`config.mk`:
```
export PLATFORM = ihp-sg13g2
export DESIGN_NAME = word_store_unit_flat
export DESIGN_NICKNAME = d
export VERILOG_FILES = /design/src/rtl/word_store_unit_if.sv /design/src/rtl/word_store_unit.sv /design/src/flat_wrapper.sv
export SDC_FILE = /design/constraint.sdc
export NUM_CORES = 1
export LEC_CHECK = 0
export BUFFER_PORTS_ARGS = -buffer_cell sg13g2_buf_2
export CAP_MARGIN = 20
export CORE_ASPECT_RATIO = 0.6
export CORE_MARGIN = 22
export CORE_UTILIZATION = 40
export DETAILED_ROUTE_END_ITERATION = 6
export PLACE_DENSITY = 0.6
export SKIP_LAST_GASP = 1
export SYNTH_ARGS = -nofsm -noshare
export SYNTH_HDL_FRONTEND = slang
export SYNTH_SLANG_ARGS = --single-unit
```
`constraint.sdc`:
```
create_clock -name CLK -period 2.6 [get_ports CLK]
set_input_delay 0.52 -clock CLK [delete_from_list [all_inputs] [get_ports CLK]]
set_output_delay 0.52 -clock CLK [all_outputs]
set_load 0.005 [all_outputs]
```
`src/rtl/word_store_unit_if.sv`:
```
// Store-port and RAM-arbiter bus bundle for the word store unit.
// master: the store unit itself (drives the RAM bus and store status).
// slave : the surrounding core/arbiter (drives stores, lookups, grant, ack).
interface word_store_unit_if #(
  parameter int ADDR_W = 8
);
  logic              STORE_WE;
  logic [ADDR_W-1:0] STORE_Addr;
  logic [7:0]        STORE_Data;
  logic              STORE_Full;
  logic              STORE_Empty;
  logic              STORE_Overflow;
  logic [ADDR_W-1:0] STORE_LookupAddr;
  logic              STORE_Hit;
  logic [7:0]        STORE_HitData;

  logic              RAM_Req;
  logic              RAM_Gnt;
  logic              RAM_WE;
  logic [ADDR_W-1:0] RAM_Addr;
  logic [7:0]        RAM_WData;
  logic              RAM_Ack;

  modport master (
    input  STORE_WE, STORE_Addr, STORE_Data, STORE_LookupAddr, RAM_Gnt, RAM_Ack,
    output STORE_Full, STORE_Empty, STORE_Overflow, STORE_Hit, STORE_HitData,
           RAM_Req, RAM_WE, RAM_Addr, RAM_WData
  );

  modport slave (
    output STORE_WE, STORE_Addr, STORE_Data, STORE_LookupAddr, RAM_Gnt, RAM_Ack,
    input  STORE_Full, STORE_Empty, STORE_Overflow, STORE_Hit, STORE_HitData,
           RAM_Req, RAM_WE, RAM_Addr, RAM_WData
  );
endinterface

```
`src/rtl/word_store_unit.sv`:
```
// Word store unit: posted-write FIFO between the core's store path and the
// shared data RAM, with store-to-load forwarding of pending entries.
//
// state  | meaning
// -------+----------------------------------------------------------
// IDLE   | nothing in flight; leaves as soon as the FIFO is non-empty
// REQ    | requesting the RAM bus, waiting for grant
// WR     | one-cycle write strobe for the head entry
// ACK    | waiting for RAM write completion; retires head on ack
module word_store_unit #(
  parameter int DEPTH  = 4,
  parameter int ADDR_W = 8
) (
  input logic               CLK,
  input logic               CPU_Reset,
  word_store_unit_if.master bus
);
  localparam int PTR_W = $clog2(DEPTH);
  localparam int CNT_W = PTR_W + 1;
  localparam logic [CNT_W-1:0] CNT_FULL = CNT_W'(DEPTH);
  localparam logic [CNT_W-1:0] CNT_ONE  = CNT_W'(1);

  typedef enum logic [1:0] {
    S_IDLE = 2'd0,
    S_REQ  = 2'd1,
    S_WR   = 2'd2,
    S_ACK  = 2'd3
  } state_t;

  state_t state, state_next;

  logic [ADDR_W-1:0] mem_addr [DEPTH];
  logic [7:0]        mem_data [DEPTH];

  logic [PTR_W-1:0]  head, tail, head_next;
  logic [CNT_W-1:0]  count, count_next;
  logic              push, pop, drop;
  logic              load_wr;

  logic              full_q, empty_q, overflow_q;
  logic              ram_req_q, ram_we_q;
  logic [ADDR_W-1:0] ram_addr_q;
  logic [7:0]        ram_wdata_q;

  logic              hit;
  logic [7:0]        hit_data;

  // A store while full is dropped even if the head retires this cycle.
  assign push      = bus.STORE_WE && (count != CNT_FULL);
  assign drop      = bus.STORE_WE && (count == CNT_FULL);
  assign pop       = (state == S_ACK) && bus.RAM_Ack;
  assign head_next = pop ? head + PTR_W'(1) : head;

  // Occupancy after this edge; push and pop together leave it unchanged.
  always_comb begin
    count_next = count;
    case ({push, pop})
      2'b10:   count_next = count + CNT_ONE;
      2'b01:   count_next = count - CNT_ONE;
      default: count_next = count;
    endcase
  end

  // Next-state logic; load_wr marks edges that present a new head to the RAM.
  always_comb begin
    state_next = state;
    load_wr    = 1'b0;
    case (state)
      S_IDLE: begin
        if (count != '0) state_next = S_REQ;
      end
      S_REQ: begin
        if (bus.RAM_Gnt) begin
          state_next = S_WR;
          load_wr    = 1'b1;
        end
      end
      S_WR: begin
        state_next = S_ACK;
      end
      S_ACK: begin
        if (bus.RAM_Ack) begin
          // Entries pushed this same edge are not yet in memory, so only
          // entries already stored behind the head can start a burst.
          if (count > CNT_ONE) begin
            if (bus.RAM_Gnt) begin
              state_next = S_WR;
              load_wr    = 1'b1;
            end else begin
              state_next = S_REQ;
            end
          end else begin
            state_next = S_IDLE;
          end
        end
      end
      default: state_next = S_IDLE;
    endcase
  end

  // State register.
  always_ff @(posedge CLK or posedge CPU_Reset) begin
    if (CPU_Reset) state <= S_IDLE;
    else           state <= state_next;
  end

  // FIFO pointers and occupancy; full/empty come from count, never pointers.
  always_ff @(posedge CLK or posedge CPU_Reset) begin
    if (CPU_Reset) begin
      head  <= '0;
      tail  <= '0;
      count <= '0;
    end else begin
      head  <= head_next;
      count <= count_next;
      if (push) tail <= tail + PTR_W'(1);
    end
  end

  // Entry storage; contents need no reset because validity comes from count.
  always_ff @(posedge CLK) begin
    if (push) begin
      mem_addr[tail] <= bus.STORE_Addr;
      mem_data[tail] <= bus.STORE_Data;
    end
  end

  // Registered status flags, overflow is sticky until reset.
  always_ff @(posedge CLK or posedge CPU_Reset) begin
    if (CPU_Reset) begin
      full_q     <= 1'b0;
      empty_q    <= 1'b1;
      overflow_q <= 1'b0;
    end else begin
      full_q  <= (count_next == CNT_FULL);
      empty_q <= (count_next == '0) && (state_next == S_IDLE);
      if (drop) overflow_q <= 1'b1;
    end
  end

  // Registered RAM bus outputs, decoded from the state being entered.
  always_ff @(posedge CLK or posedge CPU_Reset) begin
    if (CPU_Reset) begin
      ram_req_q   <= 1'b0;
      ram_we_q    <= 1'b0;
      ram_addr_q  <= '0;
      ram_wdata_q <= '0;
    end else begin
      ram_req_q <= (state_next != S_IDLE);
      ram_we_q  <= (state_next == S_WR);
      if (load_wr) begin
        ram_addr_q  <= mem_addr[head_next];
        ram_wdata_q <= mem_data[head_next];
      end
    end
  end

  // Forwarding: scan oldest to newest so the newest matching entry wins.
  always_comb begin
    hit      = 1'b0;
    hit_data = '0;
    for (int k = 0; k < DEPTH; k++) begin
      if ((CNT_W'(k) < count) &&
          (mem_addr[head + PTR_W'(k)] == bus.STORE_LookupAddr)) begin
        hit      = 1'b1;
        hit_data = mem_data[head + PTR_W'(k)];
      end
    end
  end

  assign bus.STORE_Full     = full_q;
  assign bus.STORE_Empty    = empty_q;
  assign bus.STORE_Overflow = overflow_q;
  assign bus.STORE_Hit      = hit;
  assign bus.STORE_HitData  = hit_data;
  assign bus.RAM_Req        = ram_req_q;
  assign bus.RAM_WE         = ram_we_q;
  assign bus.RAM_Addr       = ram_addr_q;
  assign bus.RAM_WData      = ram_wdata_q;
endmodule
```
`src/flat_wrapper.sv`:
```
// flat-port wrapper written by rule: the top's interface ports become plain ports
module word_store_unit_flat 
#(
  parameter int DEPTH  = 4,
  parameter int ADDR_W = 8
)
  (CLK, CPU_Reset, bus_STORE_WE, bus_STORE_Addr, bus_STORE_Data, bus_STORE_LookupAddr, bus_RAM_Gnt, bus_RAM_Ack, bus_STORE_Full, bus_STORE_Empty, bus_STORE_Overflow, bus_STORE_Hit, bus_STORE_HitData, bus_RAM_Req, bus_RAM_WE, bus_RAM_Addr, bus_RAM_WData);
  word_store_unit_if #(.ADDR_W(ADDR_W)) bus_i ();
  input logic CLK;
  input logic CPU_Reset;
  input wire logic [$bits(bus_i.STORE_WE)-1:0] bus_STORE_WE;
  input wire logic [$bits(bus_i.STORE_Addr)-1:0] bus_STORE_Addr;
  input wire logic [$bits(bus_i.STORE_Data)-1:0] bus_STORE_Data;
  input wire logic [$bits(bus_i.STORE_LookupAddr)-1:0] bus_STORE_LookupAddr;
  input wire logic [$bits(bus_i.RAM_Gnt)-1:0] bus_RAM_Gnt;
  input wire logic [$bits(bus_i.RAM_Ack)-1:0] bus_RAM_Ack;
  output wire logic [$bits(bus_i.STORE_Full)-1:0] bus_STORE_Full;
  output wire logic [$bits(bus_i.STORE_Empty)-1:0] bus_STORE_Empty;
  output wire logic [$bits(bus_i.STORE_Overflow)-1:0] bus_STORE_Overflow;
  output wire logic [$bits(bus_i.STORE_Hit)-1:0] bus_STORE_Hit;
  output wire logic [$bits(bus_i.STORE_HitData)-1:0] bus_STORE_HitData;
  output wire logic [$bits(bus_i.RAM_Req)-1:0] bus_RAM_Req;
  output wire logic [$bits(bus_i.RAM_WE)-1:0] bus_RAM_WE;
  output wire logic [$bits(bus_i.RAM_Addr)-1:0] bus_RAM_Addr;
  output wire logic [$bits(bus_i.RAM_WData)-1:0] bus_RAM_WData;
  assign bus_i.STORE_WE = bus_STORE_WE;
  assign bus_i.STORE_Addr = bus_STORE_Addr;
  assign bus_i.STORE_Data = bus_STORE_Data;
  assign bus_i.STORE_LookupAddr = bus_STORE_LookupAddr;
  assign bus_i.RAM_Gnt = bus_RAM_Gnt;
  assign bus_i.RAM_Ack = bus_RAM_Ack;
  assign bus_STORE_Full = bus_i.STORE_Full;
  assign bus_STORE_Empty = bus_i.STORE_Empty;
  assign bus_STORE_Overflow = bus_i.STORE_Overflow;
  assign bus_STORE_Hit = bus_i.STORE_Hit;
  assign bus_STORE_HitData = bus_i.STORE_HitData;
  assign bus_RAM_Req = bus_i.RAM_Req;
  assign bus_RAM_WE = bus_i.RAM_WE;
  assign bus_RAM_Addr = bus_i.RAM_Addr;
  assign bus_RAM_WData = bus_i.RAM_WData;
  word_store_unit #(.DEPTH(DEPTH), .ADDR_W(ADDR_W)) u_core (.CLK(CLK), .CPU_Reset(CPU_Reset), .bus(bus_i));
endmodule
```
==> results.toml, run 1 <==
[global_routing]
grt_pass1_wl_mm = 34.1
gr-usage-all-layers_pct = 6.60
overflow = 0
grt_max_degree = 17
antenna_found_initial = 0
grt_pass1_vias = 4749

[cells_and_area]
finalNetCount = 713
mostFrequentLayoutCell = "mux2_1"
final_layout_size_suffix_gt1_share_pct = 15.1
most-common-layout-cells = "126 x mux2_1, 92 x dfrbpq_1, 70 x buf_2"
fin_util_pct = 47.3
area_delta_synth_final_pct = 16.5
antenna_cells = 0

[status]
status = "finished, violations left"
violations = "fanout limit"

[clock_network]
cts_tree = "built"
numClockSinks = 94
clkSlewWorstSetupHoldPaths_ps = 30
cts_max_level = 4
clk_latency_ps = 300
cts_made_buffers = 17
cts_buffer_depth = 2
cts_root_buf = "buf_8"

[setup_path]
endpoint_kind = "output port"
worstPathBufferInverterCount = 5
r2r-start = "u_core.head[0]"
crit_start = "u_core.head[1]"
crit_slowest_cell = "dfrbpq_2"
cp-start-kind = "register"
setup.worst_path.class = "reg2out"
path_common_cell = "buf_2"
crit_arrival_ps = 1990
critPathMaxFanout = 7
path_cells = "buf_8 -> buf_2 -> mux4_1 -> xnor2_1 -> nand4_1 -> nor4_2 -> buf_4 -> nor2_2 -> buf_1 -> a21oi_1 -> buf_2"
max_stage_delay_ps = 220
required_ps = 2080
crit_family = "buffers and inverters"

[die]
die-height_um = 174
io-pin-count = 59
num_rows = 34
die_area_sq_mm = 0.0455
die_x_um = 261
start_util_pct = 40.6
core_area_sq_mm = 0.0278
num_tap_cells = 0

[timing]
rsz0062_at_grt = "yes"
period_needed_ps = 2510
max_freq_mhz = 398
hold_violations = 0
drv_fanout = 1
tightest_slew_ps = 333
skew_ps = 5.86
drv_slew = 0
post-route-period-util_pct = 96.7
slew_headroom_pct = 86.7
setup_viol_count_final = 0

[logic_synthesis]
synth_compound_area_share_pct = 5.04
ys_ff_latch = 94
synthCells = 518
synth_warnings = 1
yosysSeqAreaShare_pct = 40.7
synthMuxAreaShare_pct = 35.7
syn_area_sq_mm = 0.0113
synth-simple-area-share_pct = 8.35
avgSynthCellArea_sq_um = 21.8
synth_xor_area_share_pct = 4.88
synth_comb_area_leader = "multiplexers"
yosys.cell_types.count = 31

[place]
numPortBuffers = 58
gp_congestion = 0.496
dpl.hpwl_mm = 17.7

[routing]
vias = 4337
drtAntennaViolNets = 0
first_iter_violations = 176
drc = 0
drt_wl_total_mm = 22.5
viasPerCell = 6.34
wire_per_inst_um = 32.9
dr.pass1.iters = 4

[pwr]
peakVddDrop_v = 0.00777
p_total_mw = 8.91
power_density_mw_per_mm2 = 677
p_leak_nw = 1010

[worst_hold_path]
min_path_type = "reg2reg"
hold_path_startpoint = "u_core.bus.STORE_Overflow"

[run]
max_cap_viol_count = 0
==> cell families after synthesis <==
| kind of cell | count (synthesis) |
|---|---|
| other cells | 1 |
| mux | 172 |
| buf+inv | 54 |
| xor+xnor | 38 |
| simple gates | 100 |
| compound gates | 59 |
| flops | 94 |
==> layout make-up <==
cell class              instances  area [sq um]
fillers                      1568         14700
multi-input cells             369          6110
flip-flops and latches         94          4610
repair buffers                127          1160
clock buffers                  17           749
tie cells                      64           464
inverters                      11          59.9
clock inverters                 2          10.9
==> routing by layer <==
| layer | vias to the layer above | wire length, um | part of all wire [%] | global-route usage [%] |
|---|---|---|---|---|
| Metal2 | 1980 | 11200 | 50 | 14.7 |
| Metal1 | 2309 | - | - | - |
| Metal4 | 0 | 283 | 1.3 | 0.125 |
| Metal3 | 48 | 11000 | 49 | 11.8 |
| Metal5 | - | 0 | 0 | 0 |
==> synthesized netlist by cell type <==
cell type,instances,area (sq um)
a21o_1,2,25.4
a21oi_1,36,327
a221oi_1,5,72.6
and2_1,2,18.1
buf_1,23,167
buf_16,4,181
buf_2,13,118
buf_4,1,14.5
buf_8,2,47.2
dfrbpq_1,94,4600
inv_1,11,59.9
mux2_1,126,2290
mux4_1,46,1750
nand2_1,18,131
nand2b_1,5,45.4
nand3_1,8,72.6
nand3b_1,1,12.7
nand4_1,6,65.3
nor2_1,14,102
nor2_2,1,10.9
nor2b_1,20,181
nor3_1,7,63.5
nor4_1,3,32.7
nor4_2,1,21.8
o21ai_1,16,145
or2_1,2,18.1
or3_1,3,38.1
or4_1,9,131
tiehi,1,7.26
xnor2_1,31,450
xor2_1,7,102
==> stage by stage <==
step	cell area (sq um)	TNS (ps)	setup WS (ps)	hold slack [ps]	cells
global placement	12300	0	170	275	661
CTS	13100	-1.87	-1.87	293	680
detailed placement	12300	0	143	282	661
floorplan	11800	0	649	271	581
global route	13200	-39.7	-34.8	313	684
finish	13200	0	85.1	284	684
==> registers in the layout, summed over array words and instances, names as in the netlist <==
name	count
u_core.bus.STORE_Full	1
u_core.bus.STORE_Empty	1
u_core.count	3
u_core.mem_addr	32
u_core.mem_data	32
u_core.state	2
u_core.bus.RAM_Addr	8
u_core.bus.RAM_WData	8
u_core.bus.RAM_WE	1
u_core.bus.RAM_Req	1
u_core.tail	2
u_core.head	2
u_core.bus.STORE_Overflow	1
==> report_power, final <==
group / total, mW / switching, mW / internal (mW)
Clock: 1.37 / 0.448 / 0.923
Combinational: 4.03 / 1.66 / 2.37
Sequential: 3.50 / 0.535 / 2.97
Total: 8.91 / 2.64 / 6.26
==> worst paths after layout <==
kind                                        endpoint  depth (start not counted)  slack, ps
setup reg to reg             u_core.bus.RAM_WData[6]                         10        470
hold / removal             u_core.bus.STORE_Overflow                          1        280
max in group asynchronous     u_core.bus.RAM_Addr[1]                          4       1430
min in group asynchronous  u_core.bus.STORE_Overflow                          2        630
setup / recovery                bus_STORE_HitData[7]                         11         90
hold reg to reg            u_core.bus.STORE_Overflow                          1        280
==> repair_timing <==
item / in CTS / in global routing
resized for setup: 12 / 10
endpoints found under the hold margin: 0 / 0
endpoints found under the setup margin: 9 / 8
hold buffers: 0 / 0
setup buffers: 0 / 4
gates cloned: 0 / 0
pin swaps: 0 / 6
No activity file was read; power rests on OpenSTA's default activity.
==> inputs of run 2 (changes only) <==
--- a/config.mk
+++ b/config.mk
@@ -5,13 +5,14 @@
 export SDC_FILE = /design/constraint.sdc
 export NUM_CORES = 1
 export LEC_CHECK = 0
+export ABC_AREA = 1
 export BUFFER_PORTS_ARGS = -buffer_cell sg13g2_buf_2
 export CAP_MARGIN = 20
 export CORE_ASPECT_RATIO = 0.6
 export CORE_MARGIN = 22
 export CORE_UTILIZATION = 40
 export DETAILED_ROUTE_END_ITERATION = 6
-export PLACE_DENSITY = 0.6
+export PLACE_DENSITY = 0.59
 export SKIP_LAST_GASP = 1
 export SYNTH_ARGS = -nofsm -noshare
 export SYNTH_HDL_FRONTEND = slang
==> run 2 against run 1 <==
Compared with the run above: the run still ends with fanout limit unresolved; sequential power is 5% lower; final cell count is 69% higher; via count is 51% higher; worst setup slack better by 60 ps; design area is 8.1% higher; clock power is 3% higher; synthesized cell count is 90% higher; largest cell class unchanged.
==> results.toml, run 2 <==
[cells_and_area]
reg_top3 = "u_core.mem_addr x32, u_core.mem_data x32"
final_layout_size_suffix_gt1_share_pct = 13.1
mostFrequentLayoutCell = "nand2_1"
area_delta_synth_final_pct = 14.2
finalNetCount = 1188
fin_util_pct = 47.3
most-common-layout-cells = "262 x nand2_1, 162 x o21ai_1, 92 x dfrbpq_1"
antenna_cells = 0

[die]
core_area_sq_mm = 0.0301
num_tap_cells = 0
io-pin-count = 59
die_x_um = 272
num_rows = 35
die-height_um = 181
start_util_pct = 41.4
die_area_sq_mm = 0.0491

[status]
status = "finished, violations left"
violations = "fanout limit"

[worst_hold_path]
hold_path_startpoint = "u_core.bus.STORE_Overflow"
hold_depth = 1
min_path_type = "reg2reg"
min_to = "u_core.bus.STORE_Overflow"

[clock_network]
clk_latency_ps = 300
clkSlewWorstSetupHoldPaths_ps = 30
numClockSinks = 94
cts_made_buffers = 17
cts_buffer_depth = 2
cts_max_level = 4
cts_tree = "built"
cts_root_buf = "buf_8"

[global_routing]
grt_pass1_wl_mm = 45.1
grt_pass1_vias = 6926
gr-usage-all-layers_pct = 7.99
grt_max_degree = 17
overflow = 0
antenna_found_initial = 0

[setup_path]
crit_arrival_ps = 1940
crit_slowest_cell = "o21ai_1"
setup.worst_path.class = "reg2out"
rrSetupSlack_ps = 810
critPathMaxFanout = 8
max_stage_delay_ps = 220
crit_family = "simple AND/OR/NAND/NOR gates"
endpoint_kind = "output port"
reg2regPathDepth = 12
r2r-start = "u_core.head[1]"
worstPathBufferInverterCount = 3
cp-start-kind = "register"
required_ps = 2080
r2r-end = "u_core.bus.RAM_Addr[7]"
path_cells = "buf_2 -> buf_2 -> o21ai_1 -> nand2_1 -> nand2_1 -> xnor2_1 -> nor3_2 -> nand2_1 -> nor2_2 -> nor2_1 -> a21oi_2 -> buf_2"

[timing]
fin_setup_tns_ps = 0
tightest_slew_ps = 396
post-route-period-util_pct = 94.4
hold_violations = 0
period_needed_ps = 2460
drv_fanout = 1
skew_ps = 6.81
drv_slew = 0
max_freq_mhz = 407
slew_headroom_pct = 84.2
setup_viol_count_final = 0

[place]
gp_congestion = 0.485
dpl.hpwl_mm = 24.1
numPortBuffers = 58

[logic_synthesis]
avgSynthCellArea_sq_um = 12.7
synth_comb_area_leader = "simple AND/OR/NAND/NOR gates"
yosysSeqAreaShare_pct = 37.0
ys_ff_latch = 94
synth_warnings = 1
yosys.cell_types.count = 33
ys_top_cells_by_area = "dfrbpq_1 37%, nand2_1 15%, o21ai_1 12%, nand3_1 4.7%, a21oi_1 3.6%"
synthCells = 984
yosysTopAreaCellShare_pct = 37.0
synth_top_cells_by_count = "263 x nand2_1, 162 x o21ai_1, 94 x dfrbpq_1"
yosysTopAreaCell = "dfrbpq_1"
synth_xor_area_share_pct = 3.15
synth-simple-area-share_pct = 30.8
syn_area_sq_mm = 0.0125
yosysMostFrequentCell = "nand2_1"
synthMuxAreaShare_pct = 1.31
synth_ff_type = "dfrbpq_1"
synth_compound_area_share_pct = 17.5

[routing]
vias = 6560
drc = 0
drtAntennaViolNets = 0
dr.pass1.iters = 4
drt_wl_total_mm = 29.5
viasPerCell = 5.66
wire_per_inst_um = 25.5
first_iter_violations = 209

[pwr]
p_leak_nw = 1040
peakVddDrop_v = 0.0121
power_density_mw_per_mm2 = 623

[run]
max_cap_viol_count = 0
-- run 2: logic make-up after synthesis --
kind of cell / after synthesis
xor gates and xnor gates: 27
buffers and inverters: 147
DFF: 94
muxes: 9
AOI/OAI and AO/OA: 231
and+or+nand+nor: 475
other: 1
-- run 2: worst max-delay path by stage --
stage	startpoint	to	slack, ps	cells after the start
finish	u_core.head[0]	bus_STORE_HitData[1]	140	12
global route	u_core.head[0]	bus_STORE_HitData[0]	-20	15
CTS	u_core.head[0]	bus_STORE_HitData[2]	0.3	14
detailed placement	u_core.head[0]	bus_STORE_HitData[7]	180	13
global placement	u_core.head[0]	bus_STORE_HitData[7]	250	13
floorplan	bus_STORE_LookupAddr[0]	bus_STORE_HitData[3]	740	11
-- run 2: repair_timing --
item                                    4_1_cts  5_1_grt
gates resized for setup                       6       23
pin swaps                                     1        3
endpoints found under the setup margin        7        9
hold buffers                                  0        0
setup buffers                                 2        8
-- run 2: per-stage QoR --
stage               instance area [sq um]  worst slack (ps)  hold slack (ps)  total power [mW]  instances
finish                              14200               145              280              8.86       1159
global placement                    13300               250              273              7.25       1130
CTS                                 14100             0.320              285              8.73       1151
detailed placement                  13300               178              276              7.27       1130
floorplan                           12900               737              268              6.33       1047
global route                        14200             -20.2              293              9.46       1159
-- run 2: report_power, final --
group | switching, mW | total, mW | internal, mW
clock | 0.491 | 1.41 | 0.923
combinational | 2.52 | 4.13 | 1.61
sequential | 0.427 | 3.32 | 2.89
-- run 2: final cells by class --
| cell class | instances | area [sq um] |
|---|---|---|
| clock buffer | 17 | 749 |
| clock inverter | 2 | 10.9 |
| fill | 1931 | 15900 |
| inverter | 83 | 474 |
| multi-input combinational | 742 | 6570 |
| sequential | 94 | 4610 |
| tie | 64 | 464 |
| timing repair buffer | 157 | 1350 |
-- run 2: routing by layer --
layer   vias up  GRT usage, %  routed length, um
Metal3       89          17.3              17300
Metal2     2942          14.2              11700
Metal4        6       0.00872                418
Metal1     3523             -                  -
Metal5        -        0.0492                 73
